--- config.mk ---
export PLATFORM = asap7
export DESIGN_NAME = time_set_ctrl
export DESIGN_NICKNAME = d
export VERILOG_FILES = /design/src/rtl/time_set_ctrl.sv
export SDC_FILE = /design/constraint.sdc
export NUM_CORES = 1
export LEC_CHECK = 0
export ABC_AREA = 1
export BUFFER_PORTS_ARGS = -buffer_cell BUFx3_ASAP7_75t_R
export CORE_UTILIZATION = 60
export CORNER = TC
export CTS_CLUSTER_SIZE = 20
export DETAILED_ROUTE_END_ITERATION = 12
export PLACE_DENSITY = 0.94
export SLEW_MARGIN = 20
export SYNTH_ARGS = -nofsm -noshare
export SYNTH_HDL_FRONTEND = slang
export SYNTH_SLANG_ARGS = --single-unit
--- constraint.sdc ---
# times in ps, capacitances in fF
create_clock -name clk -period 350 [get_ports clk]
set_input_delay 17.5 -clock clk [delete_from_list [all_inputs] [get_ports clk]]
set_output_delay 17.5 -clock clk [all_outputs]
set_load 1 [all_outputs]
--- src/rtl/time_set_ctrl.sv ---
// Set-mode controller: button-driven edit of hour/minute/second with wrap and
// auto-repeat, committed to the counter chain through a stretched set strobe.
module time_set_ctrl #(
  parameter int unsigned HOUR_MAX      = 23,
  parameter int unsigned MIN_MAX       = 59,
  parameter int unsigned SEC_MAX       = 59,
  parameter int unsigned HOLD_CYCLES   = 500,
  parameter int unsigned REPEAT_CYCLES = 100,
  parameter int unsigned SET_LEN       = 2
) (
  input  logic       clk,
  input  logic       rst_n,
  input  logic       btn_mode,
  input  logic       btn_cancel,
  input  logic       btn_inc,
  input  logic       btn_dec,
  input  logic [4:0] cur_hour,
  input  logic [5:0] cur_minute,
  input  logic [5:0] cur_second,
  output logic [4:0] set_hour,
  output logic [5:0] set_minute,
  output logic [5:0] set_second,
  output logic       set,
  output logic       editing,
  output logic [1:0] field_sel
);

  typedef enum logic [2:0] {S_RUN, S_EDIT_H, S_EDIT_M, S_EDIT_S, S_COMMIT} state_t;

  localparam int unsigned CNT_MAX = (HOLD_CYCLES > REPEAT_CYCLES) ? HOLD_CYCLES : REPEAT_CYCLES;
  localparam int RW = $clog2(CNT_MAX + 1);
  localparam int SW = $clog2(SET_LEN + 1);
  localparam logic [RW-1:0] HOLD_CNT = RW'(HOLD_CYCLES);
  localparam logic [RW-1:0] REP_CNT  = RW'(REPEAT_CYCLES);
  localparam logic [SW-1:0] SET_LAST = SW'(SET_LEN - 1);

  state_t        r_state, w_state_nxt;
  logic [4:0]    r_set_hour, w_hour_nxt;
  logic [5:0]    r_set_minute, w_minute_nxt;
  logic [5:0]    r_set_second, w_second_nxt;
  logic          r_set, r_editing;
  logic [1:0]    r_field_sel, w_field_sel_nxt;
  logic          r_prev_mode, r_prev_cancel, r_prev_inc, r_prev_dec;
  logic [RW-1:0] r_rep_cnt, w_rep_cnt_nxt;
  logic          r_rep_phase, w_rep_phase_nxt;
  logic [SW-1:0] r_set_cnt, w_set_cnt_nxt;
  logic          w_step;

  logic w_ev_mode, w_ev_cancel, w_ev_inc, w_ev_dec;
  assign w_ev_mode   = btn_mode   & ~r_prev_mode;
  assign w_ev_cancel = btn_cancel & ~r_prev_cancel;
  assign w_ev_inc    = btn_inc    & ~r_prev_inc;
  assign w_ev_dec    = btn_dec    & ~r_prev_dec;

  // Out-of-range (corrupt) captures go to 0 on inc and to MAX on dec.
  function automatic logic [6:0] wrap_step(input logic [6:0] v, input logic [6:0] mx,
                                           input logic up);
    if (up) return (v >= mx) ? 7'd0 : v + 7'd1;
    else    return (v == 7'd0 || v > mx) ? mx : v - 7'd1;
  endfunction

  // NOTE: every signal assigned here gets a default first so no latch is inferred.
  always_comb begin
    w_state_nxt     = r_state;
    w_hour_nxt      = r_set_hour;
    w_minute_nxt    = r_set_minute;
    w_second_nxt    = r_set_second;
    w_rep_cnt_nxt   = r_rep_cnt;
    w_rep_phase_nxt = r_rep_phase;
    w_set_cnt_nxt   = r_set_cnt;
    w_step          = 1'b0;
    w_field_sel_nxt = 2'd0;

    unique case (r_state)
      S_RUN: begin
        w_rep_cnt_nxt   = '0;
        w_rep_phase_nxt = 1'b0;
        if (w_ev_mode) begin
          w_hour_nxt   = cur_hour;
          w_minute_nxt = cur_minute;
          w_second_nxt = cur_second;
          w_state_nxt  = S_EDIT_H;
        end
      end
      S_EDIT_H, S_EDIT_M, S_EDIT_S: begin
        if (w_ev_cancel) begin
          w_state_nxt     = S_RUN;
          w_rep_cnt_nxt   = '0;
          w_rep_phase_nxt = 1'b0;
        end else if (w_ev_mode) begin
          w_state_nxt     = (r_state == S_EDIT_H) ? S_EDIT_M :
                            (r_state == S_EDIT_M) ? S_EDIT_S : S_COMMIT;
          w_rep_cnt_nxt   = '0;
          w_rep_phase_nxt = 1'b0;
          w_set_cnt_nxt   = '0;
        end else if (btn_inc == btn_dec) begin
          w_rep_cnt_nxt   = '0;
          w_rep_phase_nxt = 1'b0;
        end else if (w_ev_inc || w_ev_dec) begin
          w_step          = 1'b1;
          w_rep_cnt_nxt   = RW'(1);
          w_rep_phase_nxt = 1'b0;
        end else if (r_rep_cnt != '0) begin
          // Zero count means "not armed": a level held over from a field change never repeats.
          if ((!r_rep_phase && r_rep_cnt == HOLD_CNT) || (r_rep_phase && r_rep_cnt == REP_CNT)) begin
            w_step          = 1'b1;
            w_rep_cnt_nxt   = RW'(1);
            w_rep_phase_nxt = 1'b1;
          end else begin
            w_rep_cnt_nxt = r_rep_cnt + RW'(1);
          end
        end
      end
      S_COMMIT: begin
        w_rep_cnt_nxt   = '0;
        w_rep_phase_nxt = 1'b0;
        if (r_set_cnt == SET_LAST) w_state_nxt = S_RUN;
        else                       w_set_cnt_nxt = r_set_cnt + SW'(1);
      end
      default: w_state_nxt = S_RUN;
    endcase

    if (w_step) begin
      unique case (r_state)
        S_EDIT_H: w_hour_nxt   = 5'(wrap_step({2'b00, r_set_hour}, 7'(HOUR_MAX), btn_inc));
        S_EDIT_M: w_minute_nxt = 6'(wrap_step({1'b0, r_set_minute}, 7'(MIN_MAX), btn_inc));
        S_EDIT_S: w_second_nxt = 6'(wrap_step({1'b0, r_set_second}, 7'(SEC_MAX), btn_inc));
        default: ;
      endcase
    end

    unique case (w_state_nxt)
      S_EDIT_H: w_field_sel_nxt = 2'd1;
      S_EDIT_M: w_field_sel_nxt = 2'd2;
      S_EDIT_S: w_field_sel_nxt = 2'd3;
      default:  w_field_sel_nxt = 2'd0;
    endcase
  end

  // NOTE: sequential state uses non-blocking assignments so all flops update together.
  always_ff @(posedge clk or negedge rst_n) begin
    if (!rst_n) begin
      r_state       <= S_RUN;
      r_set_hour    <= '0;
      r_set_minute  <= '0;
      r_set_second  <= '0;
      r_set         <= 1'b0;
      r_editing     <= 1'b0;
      r_field_sel   <= 2'd0;
      r_prev_mode   <= 1'b0;
      r_prev_cancel <= 1'b0;
      r_prev_inc    <= 1'b0;
      r_prev_dec    <= 1'b0;
      r_rep_cnt     <= '0;
      r_rep_phase   <= 1'b0;
      r_set_cnt     <= '0;
    end else begin
      r_state       <= w_state_nxt;
      r_set_hour    <= w_hour_nxt;
      r_set_minute  <= w_minute_nxt;
      r_set_second  <= w_second_nxt;
      r_set         <= (w_state_nxt == S_COMMIT);
      r_editing     <= (w_field_sel_nxt != 2'd0);
      r_field_sel   <= w_field_sel_nxt;
      r_prev_mode   <= btn_mode;
      r_prev_cancel <= btn_cancel;
      r_prev_inc    <= btn_inc;
      r_prev_dec    <= btn_dec;
      r_rep_cnt     <= w_rep_cnt_nxt;
      r_rep_phase   <= w_rep_phase_nxt;
      r_set_cnt     <= w_set_cnt_nxt;
    end
  end

  assign set_hour   = r_set_hour;
  assign set_minute = r_set_minute;
  assign set_second = r_set_second;
  assign set        = r_set;
  assign editing    = r_editing;
  assign field_sel  = r_field_sel;

endmodule

==> metrics, run 1 <==
Synth Area per Inst=0.123 sq um; Clock Sink Count=37; status=finished, final reports clean; vias=3995; synth unique cells=30; leakage power=44.9 nW; die area=132 sq um; CTS tree=built; IO Pins=44; fin crit share=83.9%; Hold-fix buffers, CTS=27; clk_skew=5.21 ps; routed len/inst=1.68 um; normalized max-slew margin=49.4%; DP Worst Slack=65.8 ps; post-synthesis instance area=54.2 sq um; Die W=11.5 um; drt total wl=1.01 mm; drt first-iter violations=66; Final ANT Viol Nets=0; CP startpoint kind=flop; Synth Register Bits=37; most common cell after layout, fill and taps aside=OAI21x1; total grt overflow=0; critical path data required time=384 ps; # diodes=0; share of layout cells above drive strength 1=27.7%; DRT Pass-1 Iters=4; Initial Util=62.5%; Post-Synthesis Cells=441; Core ar.=86.8 sq um; row cnt=34; fillers=422; worst hold path type=in -> reg; max-slew violations=0; clk root buf=BUFx2; CTS resizes=0; Ys Warns=1; Residual DRC=0; crit end category=flop; Longest Clk Path Bufs=2; Data arrival, critical path=328 ps; vias in the first global route=3890; pwr dens=8350 mW/mm^2; setup TNS=0 ps; vias per std cell=6.63; final hold violations=0; cts bufs inserted=5; RSZ-0062 raised after global routing=no; nets@finish=557; Worst VDD drop=2970 uV; dpl hpwl=785 um; Setup-failing EPs final=0; Die Y=11.5 um; register area share after synthesis=25.9%; H-tree Lvls=2; Worst-Margin Slew=162 ps; CP Max Fanout=11; first-pass GRT wire length=1.72 mm; Total GRT Usage=9.65%; worst setup margin=56.5 ps; maxcap violations=0; Tmin final=294 ps; Clock Latency Late Sink=55 ps; Placer Congestion=0.557; Crit Path Class=reg -> reg; maximum number of pins on one net before global-route repair=38; I/O Buffers=43; area delta synth->final=15.1%; Peak Freq=3410 MHz; most frequent cells in the layout=OAI21x1 (71), NAND2x1 (66), BUFx3 (52); post-CTS setup buffer count=0; clock-pin slew on the worst setup and hold paths=37 ps
[kinds of logic (layout without fill, tap and decap cells)]
kind of cell    Yosys count  count (layout)  synth area share (%)
simple gates            158             158                  29.3
compound gates          151             151                  31.0
buf+inv                  79             137                  9.23
flops                    37              37                  25.9
xor+xnor                 15              15                  4.44
other cells               1              37                0.0807
[layout make-up]
class                      instances  area (sq um)  share of cell area [%]
clock buffer                       6         0.539                   0.865
inverter                          49          2.26                    3.62
tap                               68          1.98                    3.18
timing repair buffer              80          6.66                    10.7
sequential                        37          14.0                    22.5
multi-input combinational        324          35.1                    56.3
tie                               37          1.62                    2.60
clock inverter                     2         0.160                   0.257
[Yosys cell counts]
master | number | area [sq um]
AOI21x1 | 44 | 5.13
DFFASRHQNx1 | 37 | 14.0
XOR2x2 | 14 | 2.25
NOR2x1 | 34 | 2.97
AO22x2 | 1 | 0.146
INVx1 | 41 | 1.79
BUFx2 | 22 | 1.60
INVx2 | 8 | 0.467
OR2x2 | 2 | 0.175
NOR3x1 | 4 | 0.642
BUFx4f | 1 | 0.117
TIEHIx1 | 1 | 0.0437
NAND2x2 | 4 | 0.583
NAND3x1 | 14 | 2.25
AND3x1 | 11 | 0.962
NOR3x2 | 1 | 0.292
AND2x2 | 16 | 1.40
BUFx6f | 4 | 0.583
NOR2x2 | 1 | 0.146
AO21x1 | 25 | 2.19
AOI22x1 | 1 | 0.146
BUFx12f | 1 | 0.262
OA21x2 | 9 | 0.919
BUFx3 | 2 | 0.175
OAI21x1 | 71 | 8.28
AND2x4 | 2 | 0.292
AND3x4 | 1 | 0.204
AND4x1 | 2 | 0.204
XNOR2x2 | 1 | 0.160
NAND2x1 | 66 | 5.77
[critical path: stages, from the launching register on]
cell,delay [ps]
DFFASRHQNx1,80
AND2x2,37
NAND3x1,21
AOI21x1,14
AOI21x1,50
BUFx6f,41
OAI21x1,15
OAI21x1,11
[flip-flops by register name (all words and copies together), names as in the netlist]
signal         count
r_prev_inc         1
set_minute         6
r_prev_cancel      1
r_state            2
r_set_cnt          2
r_rep_cnt          9
set                1
editing            1
set_second         6
r_prev_mode        1
r_prev_dec         1
set_hour           5
r_rep_phase        1
[routing by layer]
| layer | up-vias | wire, um | track usage, % |
|---|---|---|---|
| M3 | 230 | 538 | 20.2 |
| M7 | - | 0 | 0 |
| M6 | 0 | 0 | 0 |
| M1 | 1578 | - | - |
| M5 | 0 | 39 | 3.12 |
| M4 | 44 | 102 | 2.48 |
| M2 | 2143 | 332 | 21.1 |
[stage by stage]
stage | instances | utilization [%] | area [sq um] | total power, mW | hold WS (ps)
after CTS | 603 | 71.9 | 62.4 | 0.521 | 5.17
after global routing | 603 | 71.9 | 62.4 | 0.541 | 3.68
after floorplan | 477 | - | 55.8 | 0.404 | -3.66
final | 603 | 71.9 | 62.4 | 0.521 | 6.92
after detailed placement | 568 | 68.8 | 59.7 | 0.446 | 23.0
after global placement | 568 | 68.8 | 59.7 | 0.440 | 22.6
[final timing paths]
kind	from	endpoint	slack (ps)	depth (start not counted)
setup / recovery	r_rep_cnt[0]	set_second[0]	56	7
hold / removal	cur_minute[0]	set_minute[0]	7	5
setup reg to reg	r_rep_cnt[0]	set_second[0]	56	7
hold reg to reg	r_rep_cnt[0]	r_rep_cnt[0]	62	1
max in group asynchronous	rst_n	r_rep_cnt[4]	295	3
min in group asynchronous	rst_n	r_set_cnt[1]	16	3
[report_power, final]
group / internal [mW] / switching [mW]
registers: 0.115 / 0.0371
logic: 0.131 / 0.166
clock network: 0.0267 / 0.0447
total: 0.273 / 0.248
(Power assumes the default switching activity.)
==> run 2: changes to the inputs <==
ABC_AREA = 0   (was 1)
CORE_UTILIZATION = 53   (was 60)
PLACE_DENSITY = 0.89   (was 0.94)
clock period = 260 ps   (was 350 ps; I/O delays follow)
==> run 2 against run 1 <==
The run now ends with negative setup slack unresolved. Synthesized cell count down 21%. Clock power rose by 41%. Critical path depth decreased by 1. Cell count down 5.5%. Clock skew up 0.52 ps. Cell area shrank 6.0%. Fmax increased by 8.2%. Global-route usage up 0.50 points. Power is 43% higher.
==> metrics, run 2 <==
status=finished, violations left (was finished, final reports clean); failing checks=negative setup slack; Critical Path Source=r_rep_cnt[4] (was r_rep_cnt[0]); CP Max Fanout=7 (was 11); M4 wire len=101 um (was 102 um); utilization after layout=72.5% (was 71.9%); Peak Freq=3680 MHz (was 3410 MHz); most common cell after layout, fill and taps aside=BUFx3 (was OAI21x1); Reg2Reg Depth=6 (was 7); Setup-failing EPs final=18 (was 0); cts bufs inserted=5 (unchanged); top sig layer=M5 (unchanged); clk root buf=BUFx2 (unchanged); post-synthesis instance area=44.0 sq um (was 54.2 sq um); Synth Register Bits=37 (unchanged); Post-Layout Cell Count=570 (was 603); Ys Warns=1 (unchanged); Clock Sink Count=37 (unchanged); I/O Buffers=43 (unchanged); CP Depth=6 (was 7); r2r setup slk=-11 ps (was 56 ps); Worst Path Buf+Inv=1 (unchanged); final hold violations=0 (unchanged); drt total wl=1.03 mm (was 1.01 mm); vias in the first global route=3662 (was 3890); drt first-iter violations=122 (was 66); crit end category=flop (unchanged); CP startpoint kind=flop (unchanged); Design Power=746 uW (was 521 uW); leakage power=50.2 nW (was 44.9 nW); Die W=11.1 um (was 11.5 um); share of layout cells above drive strength 1=47.8% (was 27.7%); CTS tree=built (unchanged); Commonest cells post-synth=DFFASRHQNx1 (37), INVx1 (34), AO21x1 (30) (was OAI21x1 (71), NAND2x1 (66), AOI21x1 (44)); die area=123 sq um (was 132 sq um); vias=3897 (was 3995); DP Area=54.0 sq um (was 59.7 sq um); delay-heaviest family, CP=simple AND/OR/NAND/NOR gates (was compound AO/OA/AOI/OAI gates); post-route cell area=58.6 sq um (was 62.4 sq um); Residual DRC=0 (unchanged); Final ANT Viol Nets=0 (unchanged); RR Endpoint=set_second[1] (was set_second[0]); routed len/inst=1.81 um (was 1.68 um); first-pass GRT wire length=1.66 mm (was 1.72 mm); Core ar.=80.8 sq um (was 86.8 sq um); setup TNS=-102 ps (was 0 ps); vias per std cell=6.84 (was 6.63); Async SR Flop Fraction=100% (unchanged); RR Startpoint=r_rep_cnt[4] (was r_rep_cnt[0]); post-synth top area share=31.9% (was 25.9%); normalized max-slew margin=46.2% (was 49.4%); clk_skew=5.74 ps (was 5.21 ps); Worst-Margin Slew=172 ps (was 162 ps); Placer Congestion=0.558 (was 0.557); largest reg by FF count=r_rep_cnt (unchanged); worst hold path type=in -> reg (unchanged); register area share after synthesis=31.9% (was 25.9%); RSZ-0062 raised after global routing=yes (was no); Crit Path Class=reg -> reg (unchanged); pwr dens=12700 mW/mm^2 (was 8350 mW/mm^2); Initial Util=54.5% (was 62.5%); Total GRT Usage=10.2% (was 9.65%); maximum number of pins on one net before global-route repair=38 (unchanged); Tmin final=271 ps (was 294 ps); # diodes=0 (unchanged); worst setup path endpoint=set_second[1] (was set_second[0]); maxcap violations=0 (unchanged); Largest register FFs=9 (unchanged); Worst VDD drop=4060 uV (was 2970 uV); Synth Area per Inst=0.126 sq um (was 0.123 sq um); critical path data required time=300 ps (was 384 ps); M3 routed WL=567 um (was 538 um); most frequent cells in the layout=BUFx3 (99), DFFASRHQNx1 (37), TIEHIx1 (37) (was OAI21x1 (71), NAND2x1 (66), BUFx3 (52)); Post-Synthesis Cells=348 (was 441); worst setup margin=-11.4 ps (was 56.5 ps); Longest Clk Path Bufs=2 (unchanged); Post-Place Cells=517 (was 568); H-tree Lvls=2 (unchanged); Data arrival, critical path=311 ps (was 328 ps); area delta synth->final=33.2% (was 15.1%); top-count cell post-synth=DFFASRHQNx1 (was OAI21x1); Primary FF master, synth=DFFASRHQNx1 (unchanged); clock-pin slew on the worst setup and hold paths=41 ps (was 37 ps); max-slew violations=0 (unchanged); top cells by area, synth=DFFASRHQNx1 (32%), AO21x1 (6.0%), OA21x2 (5.8%) (was DFFASRHQNx1 (26%), OAI21x1 (15%), NAND2x1 (11%)); Die Y=11.1 um (was 11.5 um); CP max stage delay=80 ps (about the same); row cnt=33 (was 34); dpl hpwl=718 um (was 785 um); total grt overflow=0 (unchanged); nets@finish=526 (was 557); Slowest-stage cell, CP=DFFASRHQNx1 (unchanged); Clock Latency Late Sink=56 ps (was 55 ps); fin crit share=104% (was 83.9%); Yosys top cell by area=DFFASRHQNx1 (unchanged); worst hold path depth=4 (was 5); synth unique cells=38 (was 30); DRT Pass-1 Iters=7 (was 4); DRT M2 WL=343 um (was 332 um); IO Pins=44 (unchanged); worst path cell trace=OR3x1, NAND3x1, AND4x2, BUFx6f, AO221x1, OA21x2 (was AND2x2, NAND3x1, AOI21x1, AOI21x1, BUFx6f, OAI21x1, OAI21x1)
[run 2: changes by cell type after synthesis, sizes merged, moves of 11 or more]
| cell | change |
|---|---|
| AO32 | +11 |
| OA21 | +16 |
| AND4 | +11 |
| OR3 | +12 |
| INV | -15 |
| NAND2 | -54 |
| OAI21 | -62 |
| NAND3 | -12 |
| OR2 | +20 |
| NOR2 | -18 |
| AOI21 | -37 |
[run 2: what timing repair did]
item / 4_1_cts / 5_1_grt
pin swaps: 11 / 23
resized for setup: 2 / 3
endpoints found under the hold margin: 58 / 0
cloned: 1 / 0
setup buffers: 11 / 4
setup endpoints to repair: 18 / 28
hold buffers: 29 / 0
[run 2: worst min-delay path by stage]
stage | slack, ps | to | start
3_3_place_gp | 19 | r_prev_cancel | btn_cancel
2_1_floorplan | -8 | editing | rst_n
6_report | 2 | set_hour[3] | cur_hour[3]
3_5_place_dp | 19 | r_prev_cancel | btn_cancel
4_1_cts | 2 | set_hour[3] | cur_hour[3]
5_1_grt | 1 | set_hour[3] | cur_hour[3]
[run 2: worst min-delay path: cells and delay by family]
kind,cells,cell delay [ps]
buffers and inverters,1,14
AO/OA/AOI/OAI,3,54
[run 2: power by group]
part           total [mW]  leakage (nW)  switching (mW)  internal (mW)
Combinational       0.437          43.2           0.188          0.249
Clock               0.101         0.801          0.0621         0.0389
Sequential          0.208          6.19          0.0388          0.169
[run 2: cell families after synthesis]
kind of cell	after synthesis	synth area share [%]
xor+xnor	12	4.41
flops	37	31.9
other cells	1	0.0994
simple gates	128	28.0
compound gates	109	27.4
buf+inv	61	8.28
[run 2: cell type report]
class | count | area [sq um]
Tie cell | 37 | 1.62
Sequential cell | 37 | 14.0
Timing Repair Buffer | 139 | 12.3
Clock buffer | 6 | 0.569
Tap cell | 66 | 1.92
Inverter | 34 | 1.49
Multi-Input combinational cell | 249 | 26.6
Fill cell | 419 | 22.2
Clock inverter | 2 | 0.146
[run 2: metal layers]
layer	track usage [%]	vias up
M5	1.70	0
M4	2.22	24
M6	0	0
M3	23.5	245
M2	21.2	2122
M7	0	-
M1	-	1506
[run 2: stage by stage]
stage / setup WS, ps / hold WS [ps]
finish: -11.4 / 2.19
global placement: -4.93 / 18.6
global route: -17.7 / 1.36
CTS: -9.75 / 2.16
floorplan: -31.3 / -8.16
detailed placement: -8.11 / 18.8
==> run 3: changes to the inputs <==
CORE_UTILIZATION = 59   (was 53)
PLACE_DENSITY = 0.93   (was 0.89)
clock period = 290 ps   (was 260 ps; I/O delays follow)
==> run 3 against run 2 <==
The run now ends clean. Clock skew down 0.60 ps. Critical path depth is 1 lower. Core utilization up 2.5 points. Cell count down 8.2%. Sequential share of layout area up 2.1 points. Die area decreased by 8.4%. Combinational power fell by 20%. Non-clock buffer count is 43 lower. Via count fell by 3.2%. Largest cell class unchanged.
==> metrics, run 3 (synthesized netlist as in run 2, its figures left out) <==
Post-Layout Cell Count=523 (was 570); Clock Sink Count=37 (unchanged); CTS tree=built (unchanged); vias in the first global route=3504 (was 3662); clk root buf=BUFx2 (unchanged); Final ANT Viol Nets=0 (unchanged); Largest register FFs=9 (unchanged); max-slew violations=0 (unchanged); Residual DRC=0 (unchanged); maxcap violations=0 (unchanged); Clock Latency Late Sink=55 ps (was 56 ps); Worst VDD drop=3050 uV (was 4060 uV); first-pass GRT wire length=1.54 mm (was 1.66 mm); Die W=10.6 um (was 11.1 um); IO Pins=44 (unchanged); status=finished, final reports clean (was finished, violations left); CP startpoint kind=flop (unchanged); drt first-iter violations=102 (was 122); vias per std cell=7.21 (was 6.84); I/O Buffers=43 (unchanged); H-tree Lvls=2 (unchanged); Slowest-stage cell, CP=DFFASRHQNx1 (unchanged); row cnt=31 (was 33); largest reg by FF count=r_rep_cnt (unchanged); Design Power=628 uW (was 746 uW); leakage power=41.5 nW (was 50.2 nW); maximum number of pins on one net before global-route repair=38 (unchanged); clk_skew=5.14 ps (was 5.74 ps); DRT Pass-1 Iters=4 (was 7); CP Max Fanout=10 (was 7); utilization after layout=75.1% (was 72.5%); Worst-Margin Slew=167 ps (was 172 ps); Data arrival, critical path=328 ps (was 311 ps); total grt overflow=0 (unchanged); Setup-failing EPs final=0 (was 18); dpl hpwl=684 um (was 718 um); most frequent cells in the layout=BUFx3 (65), DFFASRHQNx1 (37), TIEHIx1 (37) (was BUFx3 (99), DFFASRHQNx1 (37), TIEHIx1 (37)); worst hold path type=in -> reg (unchanged); worst path cell trace=AND3x1, AND4x1, AO21x1, AO22x1, OR2x2 (was OR3x1, NAND3x1, AND4x2, BUFx6f, AO221x1, OA21x2); Crit Path Class=reg -> reg (unchanged); Peak Freq=3520 MHz (was 3680 MHz); # diodes=0 (unchanged); Die Y=10.6 um (was 11.1 um); fillers=349 (was 419); Tmin final=284 ps (was 271 ps); critical path data required time=334 ps (was 300 ps); nets@finish=483 (was 526); pwr dens=11600 mW/mm^2 (was 12700 mW/mm^2); Post-Place Cells=484 (was 517); fin crit share=97.9% (was 104%); drt total wl=942 um (was 1.03 mm); most common cell after layout, fill and taps aside=BUFx3 (unchanged); CP max stage delay=76 ps (was 80 ps); Placer Congestion=0.556 (was 0.558); DP Worst Slack=5.32 ps (was -8.11 ps); final hold violations=0 (unchanged); normalized max-slew margin=47.9% (was 46.2%); die area=113 sq um (was 123 sq um); share of layout cells above drive strength 1=42.1% (was 47.8%); crit end category=flop (unchanged); Initial Util=61.2% (was 54.5%); WHS=4.64 ps (was 2.19 ps); worst setup margin=6.11 ps (was -11.4 ps); area delta synth->final=22.6% (was 33.2%); Longest Clk Path Bufs=2 (unchanged); clock-pin slew on the worst setup and hold paths=39 ps (was 41 ps); Core ar.=71.9 sq um (was 80.8 sq um); routed len/inst=1.80 um (was 1.81 um); RSZ-0062 raised after global routing=no (was yes); cts bufs inserted=5 (unchanged); Total GRT Usage=10.3% (was 10.2%); vias=3773 (was 3897)
-- run 3: stage by stage --
stage / TNS [ps] / instance area, sq um
global route: 0 / 54.0
detailed placement: 0 / 51.0
global placement: 0 / 51.0
floorplan: -1.32 / 45.6
finish: 0 / 54.0
CTS: 0 / 53.8
-- run 3: power breakdown --
part           total [mW]  switching (mW)  internal, mW
registers           0.198          0.0471         0.151
logic               0.349           0.148         0.201
clock network      0.0804          0.0574        0.0230
-- run 3: layout make-up --
cell class	count	area, sq um	area share (%)
clock buffers	5	0.365	0.675
clock inverters	3	0.262	0.486
inverters	34	1.49	2.76
multi-input cells	249	26.3	48.7
flip-flops and latches	37	14.0	26.0
well taps	62	1.81	3.35
tie cells	37	1.62	3.00
repair buffers	96	8.09	15.0
-- run 3: final timing paths --
kind	start	to	slack, ps	depth (start not counted)
min in group asynchronous	rst_n	set_minute[3]	13	3
hold / removal	btn_cancel	r_prev_cancel	5	4
setup / recovery	r_rep_cnt[3]	r_rep_cnt[3]	6	5
setup reg to reg	r_rep_cnt[3]	r_rep_cnt[3]	6	5
max in group asynchronous	rst_n	r_rep_cnt[5]	240	3
hold reg to reg	r_set_cnt[1]	r_set_cnt[1]	58	1
-- run 3: what timing repair did --
item,CTS,global route
gates resized for setup,0,0
hold buffers,29,0
endpoints found under the hold margin,58,0
setup buffers,1,1
setup endpoints to repair,2,4
-- run 3: per-layer routing --
layer,global-route usage (%),vias up,routed length (um)
M1,-,1421,-
M2,21.1,2039,290
M3,23.8,276,529
M4,2.49,37,96
M5,2.40,0,26
M6,0,0,0
M7,0,-,0
-- run 3: worst max-delay path: cells and delay by family, from the launching register on --
kind	cells	cell delay [ps]
and+or+nand+nor	3	102
DFF	1	76
AOI/OAI and AO/OA	2	93
